**src/rtl/countdown_timer_pkg.sv**
```systemverilog
// countdown_timer_pkg: field widths, limits and state encoding shared with the stopwatch
package countdown_timer_pkg;
    localparam int HOURS_W   = 5;
    localparam int MIN_SEC_W = 6;
    localparam logic [HOURS_W-1:0]   MAX_HOURS   = 5'd23;
    localparam logic [MIN_SEC_W-1:0] MAX_MIN_SEC = 6'd59;
    typedef enum logic [1:0] {
        IDLE    = 2'd0,
        RUN     = 2'd1,
        PAUSED  = 2'd2,
        EXPIRED = 2'd3
    } state_t;
    function automatic logic [MIN_SEC_W-1:0] sat_min_sec(input logic [MIN_SEC_W-1:0] v);
        return (v > MAX_MIN_SEC) ? MAX_MIN_SEC : v;
    endfunction
    function automatic logic [HOURS_W-1:0] sat_hours(input logic [HOURS_W-1:0] v);
        return (v > MAX_HOURS) ? MAX_HOURS : v;
    endfunction
endpackage

```
**src/rtl/countdown_tick_gen.sv**
```systemverilog
// countdown_tick_gen: clock-enable divider, tick on the last count of every DIV enabled cycles
module countdown_tick_gen #(
    parameter int DIV = 4
) (
    input  logic clk,
    input  logic rst_n,
    input  logic enable,
    input  logic restart,
    output logic tick
);
    localparam int W = (DIV > 1) ? $clog2(DIV) : 1;
    localparam logic [W-1:0] LAST = W'(DIV - 1);
    logic [W-1:0] cnt;
    assign tick = enable && !restart && (cnt == LAST);
    always_ff @(posedge clk or negedge rst_n) begin
        if (!rst_n)
            cnt <= '0;
        else if (restart)
            cnt <= '0;
        else if (enable)
            cnt <= (cnt == LAST) ? '0 : cnt + 1'b1;
    end
endmodule

```
**src/rtl/countdown_timer.sv**
```systemverilog
// countdown_timer: settable H:M:S countdown with pause/resume and expiry alarm
module countdown_timer
    import countdown_timer_pkg::*;
#(
    parameter int CLK_HZ  = 50000000,
    parameter int TICK_HZ = 1
) (
    input  logic                 clk,
    input  logic                 rst_n,
    input  logic                 load,
    input  logic [HOURS_W-1:0]   load_hours,
    input  logic [MIN_SEC_W-1:0] load_minutes,
    input  logic [MIN_SEC_W-1:0] load_seconds,
    input  logic                 start,
    input  logic                 pause,
    input  logic                 clear,
    output logic [HOURS_W-1:0]   hours,
    output logic [MIN_SEC_W-1:0] minutes,
    output logic [MIN_SEC_W-1:0] seconds,
    output logic                 running,
    output logic                 done,
    output logic                 alarm
);
    localparam int DIV = CLK_HZ / TICK_HZ;
    state_t state, state_nxt;
    logic [HOURS_W-1:0]   h_nxt, h_dec;
    logic [MIN_SEC_W-1:0] m_nxt, m_dec, s_nxt, s_dec;
    logic                 done_nxt, tick, load_ok, time_nz, dec_zero;
    assign load_ok = load && (state != RUN);
    assign time_nz = (hours != '0) || (minutes != '0) || (seconds != '0);
    assign running = (state == RUN);
    assign alarm   = (state == EXPIRED);
    countdown_tick_gen #(.DIV(DIV)) u_tick (
        .clk     (clk),
        .rst_n   (rst_n),
        .enable  (state == RUN),
        .restart (clear || load_ok),
        .tick    (tick)
    );
    // borrow chain: seconds wrap to 59 and borrow from minutes, minutes likewise from hours
    always_comb begin
        s_dec    = (seconds != '0) ? seconds - 6'd1 : MAX_MIN_SEC;
        m_dec    = (seconds != '0) ? minutes : ((minutes != '0) ? minutes - 6'd1 : MAX_MIN_SEC);
        h_dec    = (seconds == '0 && minutes == '0) ? hours - 5'd1 : hours;
        dec_zero = (h_dec == '0) && (m_dec == '0) && (s_dec == '0);
    end
    always_comb begin
        state_nxt = state;
        h_nxt     = hours;
        m_nxt     = minutes;
        s_nxt     = seconds;
        done_nxt  = 1'b0;
        if (clear) begin
            state_nxt = IDLE;
            h_nxt     = '0;
            m_nxt     = '0;
            s_nxt     = '0;
        end else if (load_ok) begin
            state_nxt = IDLE;
            h_nxt     = sat_hours(load_hours);
            m_nxt     = sat_min_sec(load_minutes);
            s_nxt     = sat_min_sec(load_seconds);
        end else if (state == RUN) begin
            if (tick) begin
                h_nxt = h_dec;
                m_nxt = m_dec;
                s_nxt = s_dec;
            end
            if (tick && dec_zero) begin
                state_nxt = EXPIRED;
                done_nxt  = 1'b1;
            end else if (pause) begin
                state_nxt = PAUSED;
            end
        end else if (start && (state == IDLE || state == PAUSED) && time_nz) begin
            state_nxt = RUN;
        end
    end
    always_ff @(posedge clk or negedge rst_n) begin
        if (!rst_n) begin
            state   <= IDLE;
            hours   <= '0;
            minutes <= '0;
            seconds <= '0;
            done    <= 1'b0;
        end else begin
            state   <= state_nxt;
            hours   <= h_nxt;
            minutes <= m_nxt;
            seconds <= s_nxt;
            done    <= done_nxt;
        end
    end
endmodule

```
**config.mk**
```make
export PLATFORM = ihp-sg13g2
export DESIGN_NAME = countdown_timer
export DESIGN_NICKNAME = d
export VERILOG_FILES = /design/src/rtl/countdown_timer_pkg.sv /design/src/rtl/countdown_tick_gen.sv /design/src/rtl/countdown_timer.sv
export SDC_FILE = /design/constraint.sdc
export NUM_CORES = 1
export LEC_CHECK = 0
export BUFFER_PORTS_ARGS = -buffer_cell sg13g2_buf_2
export CORE_ASPECT_RATIO = 0.9
export CORE_UTILIZATION = 50
export CTS_CLUSTER_DIAMETER = 30
export DETAILED_ROUTE_END_ITERATION = 16
export GPL_TIMING_DRIVEN = 1
export PLACE_DENSITY = 0.73
export SLEW_MARGIN = 20
export SYNTH_ARGS = -nofsm -noshare
export SYNTH_HDL_FRONTEND = slang
export SYNTH_SLANG_ARGS = --single-unit
```
**constraint.sdc**
```tcl
create_clock -name clk -period 1.3 [get_ports clk]
set_input_delay 0.13 -clock clk [delete_from_list [all_inputs] [get_ports clk]]
set_output_delay 0.13 -clock clk [all_outputs]
set_load 0.02 [all_outputs]
```
==> impl_metrics.toml, run 1 <==
[run_status]
status = "finished with violations"
violations = "negative setup slack"

[critical_path]
r2r_slack_ns = -0.03
worstSetupEndpoint = "seconds[4]"
cp_cell_sequence = "nand4_1, buf_2, nor4_2, buf_1, buf_1, nand4_1, or4_1, nand3_1"
critPathKind = "register to register"
worstSetupStartpoint = "u_tick.cnt[5]"
rr_endpoint = "seconds[4]"
crit_path_end_kind = "register"
rr_worst_depth = 8
crit_path_start_kind = "register"
cp_max_fo = 4
worstPathArrival_ns = 1.45
cpMaxStageDelayCell = "or4_1"
slowest_delay_ns = 0.20
r2r_start = "u_tick.cnt[5]"
cp.required_ns = 1.43

[timing]
hold_slack_ns = 0.0734
post-route-period-util = 1.02
max_slew_margin = 0.883
hold_viol = 0
period_needed_ns = 1.33
rsz0062_at_grt = "true"
drv_fanout = 0
report.final.slew_viol_count = 0
setup_slack_ns = -0.0270
max_freq_mhz = 754
setup_viol = 3
worst_pin_slew_ns = 0.294
clock_skew_ns = 0.0111

[worst_hold_path]
hp-class = "primary input to register"

[clocking]
clk_pin_slew_ns = 0.05
cts_buffers = 9
cts_hold_buf = 0
cts.sinks = 46
htreeDepth = 3
clockBufferDepth = 2
cts_tree = "built"
cts-root-buf = "buf_4"
clock_latency_ns = 0.24

[floorplanning]
io_pins = 43
rows = 26
die_width_um = 146
core-area_sq_um = 10900
die_area_sq_um = 19600
start_util = 0.509
fp.dieH_um = 135
tap_cells = 0

[global_routing]
grt_pass1_wl_mm = 21.8
track_usage = 0.0977
grt_pass1_vias = 3364
gr-total-overflow = 0
grt_max_degree = 9
grt_antenna_before_repair = 0

[route]
wl_per_cell_um = 26.0
initialDrtViolationCount = 347
viasPerCell = 6.64
routed_wl_mm = 14.1
detail-route-antenna-nets = 0
route.detailed.drc = 0
drtPass1Iterations = 5
via_count = 3604

[logic_synthesis]
syn_avg_cell_area_sq_um = 14.4
synth_area_leaders = "dfrbpq_1 (41%), nand4_1 (4.7%), nand3_1 (4.4%), nor2_1 (4.2%), nor4_1 (3.9%)"
yosysSeqAreaShare = 0.408
ys_top_cells_by_count = "dfrbpq_1 (46), nor2_1 (32), nand2_1 (27), nand3_1 (27)"
synth_area_sq_um = 5520
synth.distinct_cells = 28
synth_top_cell_area_share = 0.408
yosysMostFrequentCell = "dfrbpq_1"
synthFlopType = "dfrbpq_1"
ys_seq_elements = 46
synth_top_area_cell = "dfrbpq_1"
yosysWarningCount = 1
synth_nets = 407
syn_inst = 384

[cells_and_area]
design_area_sq_um = 7140
antenna_cells = 0
drive_gt1_frac = 0.215
final_util = 0.658
area_delta_synth_final_pct = 29.2
nNetsFinal = 561

[pwr]
max-vdd-ir-drop_mv = 6.55
leakagePower_nw = 265
power.density_nw_per_um2 = 459
total_power_w = 0.00328

[place]
dp_worst_setup_slack_ns = -0.0536
portBuffers = 42
place_area_sq_um = 6580
hpwl_mm = 10.8
gp_congestion = 0.499

[job]
cap_viol_max_count = 0
[worst min-delay path by stage]
stage | depth (start not counted) | start | slack [ns] | to
floorplan | 0 | rst_n | 0.23 | done
global placement | 3 | load_seconds[0] | 0.32 | seconds[0]
detailed placement | 3 | load_seconds[0] | 0.32 | seconds[0]
CTS | 3 | load_seconds[0] | 0.06 | seconds[0]
global route | 3 | load_seconds[0] | 0.06 | seconds[0]
finish | 3 | load_seconds[0] | 0.07 | seconds[0]
[state kept, by name, summed over array words and instances, names as in the netlist]
register / count
done: 1
hours: 5
minutes: 6
seconds: 6
state: 2
u_tick.cnt: 26
[layer usage]
layer   share of wire  wire, um  GRT usage
Metal5         0.0019        27          0
Metal4          0.078      1100    0.00390
Metal3           0.42      5930      0.148
Metal2           0.50      7080      0.255
[critical path: cells and delay by family, from the launching register on]
kind | cells | cell delay [ns]
and+or+nand+nor | 5 | 0.70
DFF | 1 | 0.19
buffers and inverters | 3 | 0.31
[layout by cell type, fill, tap and decap left out, types with 20 or more instances in the layout]
master,count
a21oi_1,20
buf_1,85
buf_2,71
dfrbpq_1,41
inv_1,23
nand2_1,27
nand3_1,27
nand4_1,24
nor2_1,28
o21ai_1,24
[area by class of cell]
type | count | area, sq um
clock buffer | 14 | 167
clock inverter | 2 | 10.9
fill | 568 | 3710
inverter | 21 | 114
multi-input combinational | 298 | 3150
sequential | 46 | 2260
timing repair buffer | 162 | 1430
[report_power, final]
group          switching (W)  internal [W]
clock network       0.000344      0.000302
registers          0.0000450       0.00201
logic               0.000341      0.000232
total               0.000730       0.00255
[stage by stage]
stage	TNS, ns	cells
2_1_floorplan	0	384
3_3_place_gp	0	506
3_5_place_dp	-0.237	506
4_1_cts	-0.0165	527
5_1_grt	-1.50	543
6_report	-0.0584	543
[kinds of logic (layout without fill, tap and decap cells)]
kind of cell,count (synthesis),in the layout,synth area share
AND/OR/NAND/NOR,215,215,0.379
XOR/XNOR,13,13,0.0342
multiplexers,2,2,0.00657
buffers and inverters,40,199,0.0467
flip-flops,46,46,0.408
AO/OA/AOI/OAI,68,68,0.126
[repair_timing]
item / 4_1_cts / 5_1_grt
resized for setup: 6 / 39
setup buffers: 5 / 16
setup endpoints to repair: 15 / 34
pin swaps: 4 / 29
(Power assumes the default switching activity.)
==> run 2, diff against run 1 <==
- CELL_PAD_IN_SITES_DETAIL_PLACEMENT: default -> 0
- CELL_PAD_IN_SITES_GLOBAL_PLACEMENT: default -> 1
- CORE_UTILIZATION: 50 -> 41
- PLACE_DENSITY: 0.73 -> 0.76
==> run 2 against run 1 <==
Compared with the run above: the flow still finishes with violations (negative setup slack); via count shrank 5.9%; power grew 0.51%; cell area shrank 0.69%; worst hold slack gained 0.0046 ns; clock power grew 1%; global-route usage shrank 1.4 points; register-to-register slack gained 0.02 ns; clock-buffer cell count is the same; fmax grew 1.4%; non-clock buffer count shrank 8; critical endpoint is now u_tick.cnt[22]; largest cell class unchanged; highest routed layer unchanged.
==> impl_metrics.toml, run 2 (same netlist as run 1, synthesis figures left out) <==
[run_status]
status = "finished with violations"
violations = "negative setup slack"

[critical_path]
rr_worst_depth = 7
cp_cell_sequence = "and2_1, nand4_1, buf_2, nor4_2, buf_2, nand3_1, a22oi_1"
r2r_start = "u_tick.cnt[10]"
cp.required_ns = 1.40
rr_endpoint = "u_tick.cnt[22]"
critPathBufInv = 2
cpMostUsedCell = "buf_2"
worstPathArrival_ns = 1.41
r2r_slack_ns = -0.008
slowest_delay_ns = 0.25
crit_path_end_kind = "register"
cp_max_fo = 7
cpMaxStageDelayCell = "dfrbpq_1"
crit_path_start_kind = "register"
path_delay_family = "simple AND/OR/NAND/NOR gates"
critPathKind = "register to register"

[place]
portBuffers = 42
hpwl_mm = 11.0
gp_congestion = 0.480
place_area_sq_um = 6550
dp_worst_setup_slack_ns = -0.0945

[timing]
hold_slack_ns = 0.0779
drv_fanout = 0
rsz0062_at_grt = "true"
post-route-period-util = 1.01
setup_slack_ns = -0.00836
report.final.slew_viol_count = 0
max_freq_mhz = 764
worst_pin_slew_ns = 0.242
setup_viol = 3
hold_viol = 0
period_needed_ns = 1.31
clock_skew_ns = 0.0150
max_slew_margin = 0.904

[pwr]
p_seq_frac = 0.623
intPower_w = 0.00255
max-vdd-ir-drop_mv = 8.41
swShare = 0.226
leakagePower_nw = 390
power_frac_clock = 0.199
p_comb_frac = 0.178
p_switching_w = 0.000744
power.density_nw_per_um2 = 465

[floorplanning]
die_width_um = 157
core-area_sq_um = 12900
fp.dieH_um = 145
die_area_sq_um = 22800
start_util = 0.428
rows = 28
tap_cells = 0
io_pins = 43

[route]
routed_wl_mm = 14.1
drtPass1Iterations = 4
initialDrtViolationCount = 262
via_count = 3390
viasPerCell = 6.34
detail-route-antenna-nets = 0
wirelength_metal2_mm = 6.90
wl_per_cell_um = 26.3
dr_wl_metal3_mm = 6.70
wl_metal4_um = 447
route.detailed.drc = 0

[cells_and_area]
antenna_cells = 0
fillerInstances = 769
largest_register_ffs = 26
design_area_sq_um = 7090
layout_common_cells = "buf_1 (81), buf_2 (66), dfrbpq_1 (39)"
final_util = 0.549
layout_commonest_cell = "buf_1"
nNetsFinal = 553
top_regs = "u_tick.cnt: 26 flops, minutes: 6 flops, seconds: 6 flops"
drive_gt1_frac = 0.217
largest_register = "u_tick.cnt"
area_delta_synth_final_pct = 28.4

[global_routing]
grt_antenna_before_repair = 0
gr-total-overflow = 0
track_usage = 0.0834
grt_max_degree = 9
grt_pass1_vias = 3462
grt_pass1_wl_mm = 22.0

[worst_hold_path]
min_from = "load_seconds[0]"
hp-class = "primary input to register"
hold_end = "seconds[0]"
whs_path_depth = 3

[clocking]
htreeDepth = 3
cts_hold_buf = 0
cts_buffers = 9
clockBufferDepth = 2
cts.sinks = 46
cts-root-buf = "buf_4"
clk_pin_slew_ns = 0.06
clock_latency_ns = 0.24
cts_tree = "built"

[job]
cap_viol_max_count = 0
==> run 2: cell types whose count changed in the layout (fill, tap and decap cells not counted), moves of 3 or more <==
| cell | previous run | this run |
|---|---|---|
| nor4_1 | 10 | 13 |
| buf_1 | 85 | 81 |
| buf_2 | 71 | 66 |
| nor4_2 | 12 | 9 |
==> run 2: worst max-delay path by stage <==
stage	slack, ns	cells after the start	start	to
after floorplan	0.006	7	u_tick.cnt[12]	seconds[3]
after global placement	-0.05	6	state[0]	hours[0]
after detailed placement	-0.09	6	state[0]	hours[0]
after CTS	-0.005	7	u_tick.cnt[2]	minutes[5]
after global routing	-0.1	8	u_tick.cnt[3]	seconds[5]
final	-0.008	7	u_tick.cnt[10]	u_tick.cnt[22]
==> run 2: repair_timing <==
item / in CTS / in global routing
setup buffers: 5 / 11
pin swaps: 5 / 21
gates resized for setup: 10 / 39
setup endpoints to repair: 27 / 37
==> run 2: power by group through the flow <==
stage                     Sequential (W)  Clock, W  Combinational (W)
final                            0.00205  0.000656           0.000586
after global routing             0.00206  0.000745           0.000644
after CTS                        0.00205  0.000672           0.000562
after detailed placement         0.00208         0           0.000554
after global placement           0.00207         0           0.000549
after floorplan                  0.00212         0           0.000250
==> run 2: through the flow <==
stage               power [W]  instances  setup TNS [ns]
global route          0.00345        535           -1.39
finish                0.00330        535         -0.0181
CTS                   0.00328        524         -0.0102
detailed placement    0.00263        503          -0.905
global placement      0.00262        503          -0.416
floorplan             0.00237        384               0
==> run 2: routing by layer <==
metal | GRT usage | vias to the layer above | share of wire
Metal4 | 0 | 2 | 0.032
Metal5 | 0 | - | 0.0030
Metal3 | 0.146 | 75 | 0.48
Metal2 | 0.191 | 1565 | 0.49
Metal1 | - | 1748 | -
==> run 2: worst min-delay path, cell delays in order <==
cell,delay (ns)
buf_2,0.06
inv_1,0.03
a221oi_1,0.06
==> run 2: layout make-up <==
| class | instances | area (sq um) | area share |
|---|---|---|---|
| clock buffer | 14 | 167 | 0.0235 |
| multi-input combinational | 298 | 3140 | 0.443 |
| timing repair buffer | 154 | 1390 | 0.196 |
| inverter | 21 | 116 | 0.0164 |
| sequential | 46 | 2270 | 0.320 |
| clock inverter | 2 | 10.9 | 0.00154 |
==> run 3, diff against run 2 <==
- CORE_ASPECT_RATIO: 0.9 -> 1.1
- CORE_UTILIZATION: 41 -> 35
- PLACE_DENSITY: 0.76 -> 0.66
==> run 3 against run 2 <==
Compared with the run above: the run still ends with negative setup slack unresolved; routed wire length is 8.0% higher; largest power group unchanged; sequential power hardly changed; flip-flop and latch count stayed put; critical path depth stayed put; sequential share of layout area is 1.0 points lower; first-iteration DRC count is 4.2% higher; core utilization is 7.2 points lower.
==> impl_metrics.toml, run 3 (same netlist as run 1, synthesis figures left out) <==
[run_status]
status = "finished with violations"
violations = "negative setup slack"

[timing]
hold_viol = 0
max_slew_margin = 0.878
drv_fanout = 0
worst_pin_slew_ns = 0.306
setup_slack_ns = -0.0193
post-route-period-util = 1.01
period_needed_ns = 1.32
report.final.slew_viol_count = 0
clock_skew_ns = 0.0105
rsz0062_at_grt = "true"
max_freq_mhz = 758
setup_viol = 3

[cells_and_area]
drive_gt1_frac = 0.211
final_util = 0.477
area_delta_synth_final_pct = 32.3
design_area_sq_um = 7300
antenna_cells = 0
fillerInstances = 956
largest_register = "u_tick.cnt"
top_regs = "u_tick.cnt: 26 flops, minutes: 6 flops, seconds: 6 flops"
largest_register_ffs = 26
layout_commonest_cell = "buf_1"
nNetsFinal = 573
layout_common_cells = "buf_1 (99), buf_2 (61), dfrbpq_1 (42)"

[critical_path]
cpMaxStageDelayCell = "and4_2"
cp_cell_sequence = "nor4_1, and4_2, and3_2, buf_2, buf_8, and4_1, nor3_1"
path_delay_family = "simple AND/OR/NAND/NOR gates"
cp_max_fo = 5
crit_path_end_kind = "register"
slowest_delay_ns = 0.25
critPathBufInv = 2
critPathKind = "register to register"
worstPathArrival_ns = 1.45
crit_path_start_kind = "register"
cp.required_ns = 1.44

[route]
dr_wl_metal3_mm = 6.40
detail-route-antenna-nets = 0
initialDrtViolationCount = 273
wl_metal4_um = 464
wirelength_metal2_mm = 8.35
viasPerCell = 6.43
routed_wl_mm = 15.2
drtPass1Iterations = 4
route.detailed.drc = 0
via_count = 3569
wl_per_cell_um = 27.4

[worst_hold_path]
hp-class = "primary input to register"

[floorplanning]
io_pins = 43
die_area_sq_um = 25800
tap_cells = 0
fp.dieH_um = 167
die_width_um = 155
core-area_sq_um = 15300
start_util = 0.361
rows = 34

[clocking]
cts_tree = "built"
clockBufferDepth = 2
clk_pin_slew_ns = 0.05
cts-root-buf = "buf_4"
cts.sinks = 46
clock_latency_ns = 0.25
cts_hold_buf = 0
htreeDepth = 3
cts_buffers = 9

[global_routing]
grt.metal4_usage = 0.000869
grt_max_degree = 9
use_metal3 = 0.120
grt_antenna_before_repair = 0
grt_pass1_vias = 3501
track_usage = 0.0798
gr-total-overflow = 0
grt.busiest_layer = "Metal2"
grt_pass1_wl_mm = 23.3
gr-usage-metal2 = 0.208

[place]
place_area_sq_um = 6680
hpwl_mm = 11.6
portBuffers = 42
gp_congestion = 0.512
dp_worst_setup_slack_ns = -0.0585

[pwr]
power.density_nw_per_um2 = 454
leakagePower_nw = 528
max-vdd-ir-drop_mv = 7.05

[job]
cap_viol_max_count = 0
==> run 3: what timing repair did <==
action,4_1_cts,5_1_grt
resized for setup,10,40
setup buffers,9,13
endpoints found under the setup margin,13,39
pin swaps,8,32
cloned,0,0
==> run 3: power by group <==
| group | internal [W] | switching [W] | total [W] |
|---|---|---|---|
| Clock | 0.000303 | 0.000358 | 0.000661 |
| Sequential | 0.00201 | 0.0000421 | 0.00205 |
| Combinational | 0.000245 | 0.000355 | 0.000600 |
==> run 3: final cells by class <==
class	count	area (sq um)	area share
multi-input combinational	298	3150	0.431
clock buffer	14	167	0.0229
timing repair buffer	174	1600	0.219
sequential	46	2260	0.309
clock inverter	2	10.9	0.00149
inverter	21	116	0.0159
==> run 3: per-layer routing <==
metal / vias to the layer above / share of wire
Metal1: 1803 / -
Metal3: 94 / 0.42
Metal4: 2 / 0.030
Metal5: - / 0.00020
Metal2: 1670 / 0.55
==> run 3: worst paths after layout <==
check                                startpoint              to  slack, ns  cells after the start
max in group asynchronous                 rst_n      seconds[3]       0.83                      2
worst max register to register    u_tick.cnt[8]        hours[3]      -0.02                      7
min in group asynchronous                 rst_n  u_tick.cnt[15]       0.28                      2
worst min-delay path            load_seconds[0]      seconds[0]       0.07                      3
worst max-delay path              u_tick.cnt[8]        hours[3]      -0.02                      7
worst min register to register   u_tick.cnt[25]  u_tick.cnt[25]       0.37                      2
==> run 3: worst min-delay path, stage by stage <==
cell      delay [ns]
buf_2           0.06
inv_1           0.03
a221oi_1        0.06
==> run 3: metrics by stage <==
stage / hold slack (ns) / std cells / TNS (ns) / total power [W]
3_5_place_dp: 0.316 / 518 / -0.180 / 0.00265
3_3_place_gp: 0.312 / 518 / -0.0760 / 0.00264
5_1_grt: 0.0447 / 555 / -1.78 / 0.00346
4_1_cts: 0.0533 / 543 / -0.0560 / 0.00331
6_report: 0.0657 / 555 / -0.0446 / 0.00331
2_1_floorplan: 0.227 / 384 / 0 / 0.00237
